File: config.mk
export PLATFORM = asap7
export DESIGN_NAME = fifo_sync_param
export DESIGN_NICKNAME = d
export VERILOG_FILES = /design/src/rtl/fifo_sync_param.sv
export SDC_FILE = /design/constraint.sdc
export NUM_CORES = 1
export LEC_CHECK = 0
export BUFFER_PORTS_ARGS = -buffer_cell BUFx2_ASAP7_75t_R
export CAP_MARGIN = 0
export CELL_PAD_IN_SITES_DETAIL_PLACEMENT = 0
export CELL_PAD_IN_SITES_GLOBAL_PLACEMENT = 1
export CORE_AREA = 2 2 29.1 29.3
export CORNER = TC
export DETAILED_ROUTE_END_ITERATION = 10
export DIE_AREA = 0 0 31.1 31.3
export MAX_ROUTING_LAYER = M5
export PLACE_DENSITY = 0.94
export SYNTH_ARGS = -nofsm -noshare
export SYNTH_HDL_FRONTEND = slang
export SYNTH_SLANG_ARGS = --single-unit
export TNS_END_PERCENT = 30
File: constraint.sdc
# times in ps, capacitances in fF
create_clock -name clk -period 885 [get_ports clk]
set_clock_uncertainty 10 [all_clocks]
set_input_delay 44.25 -clock clk [delete_from_list [all_inputs] [get_ports clk]]
set_output_delay 44.25 -clock clk [all_outputs]
set_load 1 [all_outputs]
File: src/rtl/fifo_sync_param.sv
// Purpose: parametrised single-clock circular-buffer FIFO with occupancy count, thresholds and error pulses.
// Latency: a word written on cycle N is readable on N+1; registered mode returns data the cycle after get.
// Backpressure: a put at full is dropped unless a get frees a slot that cycle; a get at empty is ignored; both pulse an error flag.
module fifo_sync_param #(
    parameter int DATA_WIDTH = 32,
    parameter int DEPTH      = 16,
    parameter int AFULL_THR  = DEPTH - 2,
    parameter int AEMPTY_THR = 2,
    parameter int FWFT       = 0
) (
    input  logic                         clk,
    input  logic                         rst,
    input  logic [DATA_WIDTH-1:0]        data_in,
    input  logic                         put,
    input  logic                         get,
    output logic [DATA_WIDTH-1:0]        data_out,
    output logic                         full,
    output logic                         empty,
    output logic                         almost_full,
    output logic                         almost_empty,
    output logic [$clog2(DEPTH):0]       count,
    output logic                         overflow,
    output logic                         underflow
);

    localparam int PTR_W = $clog2(DEPTH);
    localparam int CNT_W = PTR_W + 1;

    logic [DATA_WIDTH-1:0] mem [DEPTH];

    logic [PTR_W-1:0] wr_ptr_q, wr_ptr_d;
    logic [PTR_W-1:0] rd_ptr_q, rd_ptr_d;
    logic [CNT_W-1:0] count_q, count_d;
    logic             overflow_q, overflow_d;
    logic             underflow_q, underflow_d;
    logic             put_ok, get_ok;

    // Flags are decoded from the registered count only, so they never depend on this cycle's requests.
    assign full         = (count_q == CNT_W'(DEPTH));
    assign empty        = (count_q == '0);
    assign almost_full  = (count_q >= CNT_W'(AFULL_THR));
    assign almost_empty = (count_q <= CNT_W'(AEMPTY_THR));
    assign count        = count_q;
    assign overflow     = overflow_q;
    assign underflow    = underflow_q;

    // A get at full frees a slot in the same cycle, so put may be accepted alongside it.
    assign get_ok = get & ~empty;
    assign put_ok = put & (~full | get_ok);

    // Next-state for pointers, occupancy and the one-cycle error pulses.
    always_comb begin
        wr_ptr_d    = wr_ptr_q;
        rd_ptr_d    = rd_ptr_q;
        count_d     = count_q + CNT_W'(put_ok) - CNT_W'(get_ok);
        overflow_d  = put & ~put_ok;
        underflow_d = get & ~get_ok;
        if (put_ok) begin
            wr_ptr_d = wr_ptr_q + PTR_W'(1);
        end
        if (get_ok) begin
            rd_ptr_d = rd_ptr_q + PTR_W'(1);
        end
    end

    // Control state; reset discards all stored words at once.
    always_ff @(posedge clk or posedge rst) begin
        if (rst) begin
            wr_ptr_q    <= '0;
            rd_ptr_q    <= '0;
            count_q     <= '0;
            overflow_q  <= 1'b0;
            underflow_q <= 1'b0;
        end else begin
            wr_ptr_q    <= wr_ptr_d;
            rd_ptr_q    <= rd_ptr_d;
            count_q     <= count_d;
            overflow_q  <= overflow_d;
            underflow_q <= underflow_d;
        end
    end

    // Storage array; contents are deliberately left unreset.
    always_ff @(posedge clk) begin
        if (put_ok) begin
            mem[wr_ptr_q] <= data_in;
        end
    end

    generate
        if (FWFT != 0) begin : g_fwft
            // Head word is presented continuously; forced to zero when empty so the bus is quiet.
            assign data_out = empty ? '0 : mem[rd_ptr_q];
        end else begin : g_reg
            logic [DATA_WIDTH-1:0] dout_q;
            // Output register loads the head word only on an accepted get and holds otherwise.
            always_ff @(posedge clk or posedge rst) begin
                if (rst) begin
                    dout_q <= '0;
                end else if (get_ok) begin
                    dout_q <= mem[rd_ptr_q];
                end
            end
            assign data_out = dout_q;
        end
    endgenerate

endmodule

==> results.toml, run 1 <==
[setup_path]
critical-path-max-stage-delay_ps = 113
crit_family = "simple AND/OR/NAND/NOR gates"
crit_buf_inv = 1
crit_required_ps = 960
critPathArrivalTime_ps = 619
critPathCaptureType = "flop"
crit_chain = "AND4x1 > AO31x2 > BUFx10 > OR2x2 > OA21x2"
crit_slowest_cell = "OR2x2"
critPathKind = "flop to flop"
crit_path_max_fanout = 90
startpoint_type = "flop"

[layout]
syn2layout_area_growth_pct = 3.23
fin_cells = 3207
nets = 2969
final_util_pct = 56.8
fin_area_um2 = 414
layout-drive-gt1-share_pct = 36.8
diodes = 0

[synth]
synth_area_per_cell_um2 = 0.135
synth_top_area_share_pct = 37.3
synth_ff_type = "DFFHQNx1"
async_flop_share_pct = 8.41
synth_area_leader_cell = "DFFHQNx1"
synth.area.top_cells = "DFFHQNx1, OA21x2, OAI21x1"
synth_warnings = 1
synthTopCellsByCount = "DFFHQNx1, OA21x2, INVx1"
synth.most_common_cell = "DFFHQNx1"
ys_types = 36
netlist_instances = 2962
synth-seq-cells = 559
yosysSeqAreaShare_pct = 41.7
syn-cell-area_um2 = 401

[route]
wl_per_cell_um = 3.16
vias = 28918
drtAntennaViolNets = 0
dr.first_iter.drc_count = 633
routed.top_layer = "M5"
wl_m4_um = 1380
wl_m2_um = 3380
drt_pre_antenna_iters = 6
drt-total-wl_um = 10100
wl_m3_um = 5090
vias_per_cell = 9.02
drc = 0

[place]
dpl.hpwl_um = 5180
dpl-instance-area_um2 = 392
dp_slack_ps = 362
dp.cells = 3047
port_buffers = 78
gp_congestion = 0.610

[clocking]
clkTransAtPathRegs_ps = 19
cts_num_sinks = 559
htree_levels = 1
root_buffer = "BUFx8"
cts_buffers = 30
clk_latency_ps = 105
cts_tree = "built"
clockBufferDepth = 3

[sta]
setup_viol = 0
post-route-min-period_ps = 544
drv_slew = 0
setup_tns_ps = 0
timing.final.ws_setup_ps = 341
fmax_mhz = 1840
hold_viol_final = 0
worst_slew_pin_slew_ps = 319
maxSlewHeadroom_pct = 0.223
rsz0062_at_grt = "no"
period_share_pct = 61.5

[flow_run]
maxCapViolations = 0

[pwr]
p_leak_nw = 327
p_per_area_mw_per_mm2 = 9980
vdd_drop_max_v = 0.00448

[min_path]
hold_class = "input port to flop"

[floorplanning]
start_util_pct = 55.0
fp.dieH_um = 31.3
ioPinCount = 79
dieArea_um2 = 973
rows = 100
die_w_um = 31.1
core_um2 = 729

[run_status]
status = "completed"

[grt]
grtUsageTotal_pct = 15.6
grt_max_degree = 163
grt_pass1_wl_um = 14900
grt.overflow.total = 0
first_global_vias = 25649
-- metal layers --
metal / vias to the layer above / global-route usage [%]
M7: - / -
M6: 0 / -
M5: 0 / 2.04
M4: 219 / 2.31
M3: 2504 / 25.5
M2: 15926 / 28.0
M1: 10269 / -
-- through the flow --
| step | total power (W) | hold slack (ps) |
|---|---|---|
| global placement | 0.00352 | 40.1 |
| CTS | 0.00410 | 0.741 |
| global route | 0.00423 | 1.52 |
| finish | 0.00413 | 6.24 |
| detailed placement | 0.00355 | 40.4 |
| floorplan | 0.00337 | 38.9 |
-- kinds of logic after synthesis --
kind of cell / count (synthesis) / share of synthesized area (%)
fa+ha+maj: 1 / 0.0509
other cells: 1 / 0.0109
buf+inv: 629 / 10.2
flops: 559 / 41.7
xor+xnor: 10 / 0.400
compound gates: 1195 / 34.2
simple gates: 567 / 13.5
-- layout make-up --
type                       count  area [um^2]
inverter                     303         13.4
clock inverter                 6        0.773
tie                           47         2.06
timing repair buffer         218         17.8
fill                        3485          315
clock buffer                  50         12.5
sequential                   559          167
multi-input combinational   1773          193
tap                          251         7.32
-- power by group --
| part | switching, W | leakage, nW | total [W] | internal [W] |
|---|---|---|---|---|
| clock network | 0.000266 | 19.8 | 0.000562 | 0.000296 |
| logic | 0.000986 | 183 | 0.00189 | 0.000909 |
| registers | 0.000247 | 125 | 0.00167 | 0.00143 |
| total | 0.00150 | 327 | 0.00413 | 0.00263 |
-- sequential cells by signal (all words and copies together) (netlist names) --
signal     cells
mem          512
data_out      32
wr_ptr_q       4
rd_ptr_q       4
count          5
overflow       1
underflow      1
-- path summary, 6_finish.rpt --
check                          endpoint        start  slack, ps  depth (start not counted)
min reg2reg                 mem[10][18]  mem[10][18]         40                          1
min in group asynchronous  data_out[10]          rst         11                          5
max                           mem[8][8]     count[2]        341                          5
max in group asynchronous  data_out[24]          rst        786                          5
min                           underflow          get          6                          5
max reg2reg                   mem[8][8]     count[2]        341                          5
-- worst register-to-register path: cells and delay by family, from the launching register on --
| kind | cells | stage delay, ps |
|---|---|---|
| simple gates | 2 | 221 |
| compound gates | 2 | 127 |
| flops | 1 | 90 |
| buf+inv | 1 | 78 |
-- cells in the final DEF, fill, tap and decap left out, types with 2 or more instances in the layout --
cell,n
AND2x2,228
AND3x1,9
AND4x1,67
AND5x1,2
AO21x1,282
AO222x2,32
AO31x2,3
AOI211x1,38
AOI21x1,2
AOI221x1,90
BUFx10,9
BUFx16f,28
BUFx2,185
BUFx24,3
BUFx3,27
BUFx4f,5
BUFx6f,7
BUFx8,4
DFFASRHQNx1,47
DFFHQNx1,512
INVx1,297
INVx2,4
INVx3,6
NAND2x1,4
NOR2x1,2
OA211x2,38
OA21x2,445
OAI21x1,264
OR2x2,49
OR3x1,10
OR4x1,193
TIEHIx1,47
XNOR2x2,10
-- what timing repair did --
item	CTS	global route
setup buffers	0	0
endpoints found under the setup margin	0	0
hold endpoints to repair	393	0
resized for setup	0	0
hold buffers	102	0
Note: power is estimated with default switching activity, not from simulation.
==> run 2: changes to the inputs <==
- CORE_AREA: 2 2 29.1 29.3 -> 2 2 30.2 30.4
- DIE_AREA: 0 0 31.1 31.3 -> 0 0 32.2 32.4
- PLACE_DENSITY: 0.94 -> 0.89
- clock period: 885 -> 520 ps (I/O delays scaled with it)
==> results.toml, run 2 (synthesized netlist as in run 1, its figures left out) <==
[min_path]
hold_class = "input port to asynchronous set/reset pin"

[place]
dpl-instance-area_um2 = 396
dpl.hpwl_um = 5560
port_buffers = 78
gp_congestion = 0.619

[setup_path]
crit_path_max_fanout = 187
crit_slowest_cell = "AND2x2"
reg2reg_depth = 5
crit_chain = "BUFx10 > AND2x2 > AO21x1 > AOI221x1 > AO222x2"
critPathCaptureType = "flop"
critPathArrivalTime_ps = 533
critical-path-max-stage-delay_ps = 88
crit_required_ps = 587
critPathKind = "flop to flop"
startpoint_type = "flop"

[grt]
grt_pass1_wl_um = 15100
first_global_vias = 26177
grt_max_degree = 188
grt.overflow.total = 0
grtUsageTotal_pct = 14.7

[clocking]
root_buffer = "BUFx8"
clockBufferDepth = 3
htree_levels = 1
cts_num_sinks = 559
cts_tree = "built"
clkTransAtPathRegs_ps = 21
ctsResizeCount = 0
cts_buffers = 29
clk_latency_ps = 105

[run_status]
status = "finished, violations left"
violations = "slew limit"

[layout]
largest_register = "mem"
layout-drive-gt1-share_pct = 38.2
final_cell_mix = "DFFHQNx1, OA21x2, INVx1"
fin_area_um2 = 418
largest_register_ff_count = 512
final_common_cell = "DFFHQNx1"
diodes = 0
nets = 3036
syn2layout_area_growth_pct = 4.37

[pwr]
switchingPower_w = 0.00256
internal_power_w = 0.00451
p_per_area_mw_per_mm2 = 16900
vdd_drop_max_v = 0.00735
p_comb_share_pct = 46.6
power_frac_seq_pct = 40.2
p_leak_nw = 333
clockPowerShare_pct = 13.2
switching_share_pct = 36.2

[route]
vias = 29201
wl_m3_um = 5180
drt-total-wl_um = 10200
wl_m4_um = 1360
wl_per_cell_um = 3.12
vias_per_cell = 8.90
wl_m2_um = 3520
drt_pre_antenna_iters = 4
routed.top_layer = "M5"
dr.first_iter.drc_count = 705
drc = 0
drtAntennaViolNets = 0

[floorplanning]
core_um2 = 790
rows = 104
die_w_um = 32.2
dieArea_mm2 = 0.00104
start_util_pct = 50.7
fp.dieH_um = 32.4
ioPinCount = 79

[flow_run]
maxCapViolations = 0

[sta]
drv_slew = 165
maxSlewHeadroom_pct = -45.2
setup_viol = 0
post-route-min-period_ps = 465
period_share_pct = 89.5
hold_viol_final = 0
worst_slew_pin_slew_ps = 465
fmax_mhz = 2150
setup_tns_ps = 0
rsz0062_at_grt = "no"
[run 2: changes by cell type in the layout (fill, tap and decap cells not counted), sizes merged]
cell | before | now
INV | 308 | 311
CKINVDC | 1 | 0
BUF | 268 | 331
[run 2: critical path, delay by kind of cell (launching register included)]
| family | cells | cell delay (ps) |
|---|---|---|
| buffers and inverters | 1 | 44 |
| flip-flops | 1 | 80 |
| AND/OR/NAND/NOR | 1 | 88 |
| AO/OA/AOI/OAI | 3 | 79 |
[run 2: layout make-up]
class	instances	area, um^2
clock buffers	45	11.8
clock inverters	8	0.685
fillers	3690	372
inverters	303	13.4
multi-input cells	1773	193
flip-flops and latches	559	167
well taps	261	7.61
tie cells	47	2.06
repair buffers	286	22.9
[run 2: final timing paths]
kind | from | end | slack, ps
hold / removal | rst | count[2] | 5
hold reg to reg | mem[14][18] | mem[14][18] | 40
setup / recovery | rd_ptr_q[0] | data_out[18] | 55
max in group asynchronous | rst | data_out[19] | 442
setup reg to reg | rd_ptr_q[0] | data_out[18] | 55
min in group clk | get | underflow | 6
[run 2: timing repair]
action | in CTS | in global routing
hold buffers | 141 | 0
endpoints found under the hold margin | 539 | 0
setup buffers | 0 | 0
setup endpoints to repair | 0 | 0
[run 2: power by group through the flow]
stage                     Combinational (W)  Clock, W  Sequential (W)
after global placement              0.00316         0         0.00288
after CTS                           0.00325  0.000927         0.00285
after floorplan                     0.00290         0         0.00284
after global routing                0.00340  0.000960         0.00288
after detailed placement            0.00319         0         0.00290
final                               0.00330  0.000933         0.00285
[run 2: per-stage QoR]
stage               std cells  total power [W]  hold slack, ps  util, %  setup WS [ps]
finish                   3282          0.00708            5.29     52.9           54.8
global route             3282          0.00725            1.92     52.9           68.7
CTS                      3282          0.00703           0.211     52.9           81.2
detailed placement       3088          0.00609            40.7     50.1           98.8
global placement         3088          0.00604            40.0     50.1            103
floorplan                3008          0.00574            22.8        -            168
[run 2: metal layers]
layer	up-vias	track usage, %
M1	10401	-
M2	16289	26.2
M3	2344	24.5
M4	167	2.53
M5	0	1.29
M6	0	-
M7	-	-
==> run 3: changes to the inputs <==
--- a/config.mk
+++ b/config.mk
@@ -16,3 +16,3 @@
 export MAX_ROUTING_LAYER = M5
-export PLACE_DENSITY = 0.89
+export PLACE_DENSITY = 0.85
 export SYNTH_ARGS = -nofsm -noshare
==> constraint.sdc (replaced) <==
# times in ps, capacitances in fF
create_clock -name clk -period 520 [get_ports clk]
set_clock_uncertainty 10 [all_clocks]
set_input_delay 52 -clock clk [delete_from_list [all_inputs] [get_ports clk]]
set_output_delay 52 -clock clk [all_outputs]
set_load 1 [all_outputs]
==> results.toml, run 3 (synthesized netlist as in run 1, its figures left out) <==
[grt]
first_global_vias = 25439
grtUsageTotal_pct = 14.5
grt.overflow.total = 0
grt_pass1_wl_um = 14900
grt_max_degree = 200

[clocking]
cts_num_sinks = 559
cts_tree = "built"
postCtsSetupBuffers = 0
clockBufferDepth = 3
htree_levels = 1
clkTransAtPathRegs_ps = 18
cts_buffers = 30
clk_latency_ps = 107
root_buffer = "BUFx8"

[route]
vias = 28483
drtAntennaViolNets = 0
drc = 0
drt-total-wl_um = 10000
drt_pre_antenna_iters = 4
vias_per_cell = 8.84
wl_per_cell_um = 3.11
dr.first_iter.drc_count = 664

[floorplanning]
fp.dieH_um = 32.4
rows = 104
ioPinCount = 79
start_util_pct = 50.7
core_um2 = 790
die_w_um = 32.2
dieArea_mm2 = 0.00104

[setup_path]
crit_required_ps = 595
critPathKind = "flop to flop"
startpoint_type = "flop"
critPathCaptureType = "flop"
crit_path_max_fanout = 199
critPathArrivalTime_ps = 545

[sta]
period_share_pct = 90.5
timing.final.ws_setup_ps = 49.5
setup_tns_ps = 0
whs_ps = 3.59
hold_viol_final = 0
fmax_mhz = 2130
drv_slew = 111
maxSlewHeadroom_pct = -46.0
worst_slew_pin_slew_ps = 467
rsz0062_at_grt = "no"
setup_viol = 0
post-route-min-period_ps = 470

[pwr]
p_per_area_mw_per_mm2 = 17000
vdd_drop_max_v = 0.00811
p_leak_nw = 328

[layout]
diodes = 0
fillCellCount = 3816
multiInputGateArea_um2 = 193
final-seq-area_um2 = 167
final_common_cell = "DFFHQNx1"
final_cell_mix = "DFFHQNx1, OA21x2, INVx1"
syn2layout_area_growth_pct = 3.29
largest_register_ff_count = 512
nets = 2976
layout-drive-gt1-share_pct = 36.9
largest_register = "mem"

[min_path]
hold_class = "input port to flop"

[place]
dp_slack_ps = 97.4
gp_congestion = 0.606
dpl.hpwl_um = 5230
port_buffers = 78

[flow_run]
maxCapViolations = 0

[run_status]
status = "finished, violations left"
violations = "slew limit"
-- run 3: cell count changes in the layout (fill, tap and decap cells not counted), moves of 2 or more --
cell,delta
BUFx2,-43
BUFx4f,-3
BUFx3,-13
BUFx16f,+2
INVx5,-2
INVx3,-2
-- run 3: through the flow --
step / std cells / power [W] / area (um^2) / utilization (%)
2_1_floorplan: 3008 / 0.00574 / 403 / -
3_3_place_gp: 3077 / 0.00603 / 395 / 50.0
3_5_place_dp: 3077 / 0.00607 / 395 / 50.0
4_1_cts: 3222 / 0.00698 / 414 / 52.4
5_1_grt: 3222 / 0.00720 / 414 / 52.4
6_report: 3222 / 0.00702 / 414 / 52.4
-- run 3: worst paths after layout --
kind | startpoint | slack [ps] | depth (start not counted) | to
max | rd_ptr_q[0] | 50 | 5 | data_out[21]
min | data_in[7] | 4 | 3 | mem[3][7]
max reg2reg | rd_ptr_q[0] | 50 | 5 | data_out[21]
min reg2reg | mem[14][18] | 41 | 1 | mem[14][18]
max in group asynchronous | rst | 437 | 5 | data_out[29]
min in group asynchronous | rst | 9 | 5 | data_out[2]
-- run 3: report_power, final --
group	total, W	internal, W	leakage [nW]	switching, W
combinational	0.00323	0.00156	184	0.00167
clock	0.000940	0.000486	19.0	0.000454
sequential	0.00284	0.00243	125	0.000414
total	0.00702	0.00448	328	0.00254
-- run 3: critical path, cell delays in order (launching register included) --
cell and delay (ps):
DFFASRHQNx1 79, BUFx10 49, AND2x2 88, AO21x1 25, AOI221x1 19, AO222x2 36
-- run 3: area by class of cell --
cell class                      count  area share, %
Clock buffer                       50           2.92
Clock inverter                      4          0.106
Inverter                          303           3.23
Multi-Input combinational cell   1773           46.6
Sequential cell                   559           40.4
Tap cell                          261           1.84
Tie cell                           47          0.497
Timing Repair Buffer              225           4.46
-- run 3: repair_timing --
item / 4_1_cts / 5_1_grt
resized for setup: 0 / 0
hold buffers: 91 / 0
hold endpoints to repair: 344 / 0
-- run 3: per-layer routing --
metal	part of all wire [%]	up-vias	track usage, %	wire [um]
M2	35	16017	25.8	3530
M3	52	2036	24.5	5160
M1	-	10282	-	-
M6	0	0	-	0
M5	1.6	0	1.27	159
M4	12	148	2.06	1170
M7	0	-	-	0
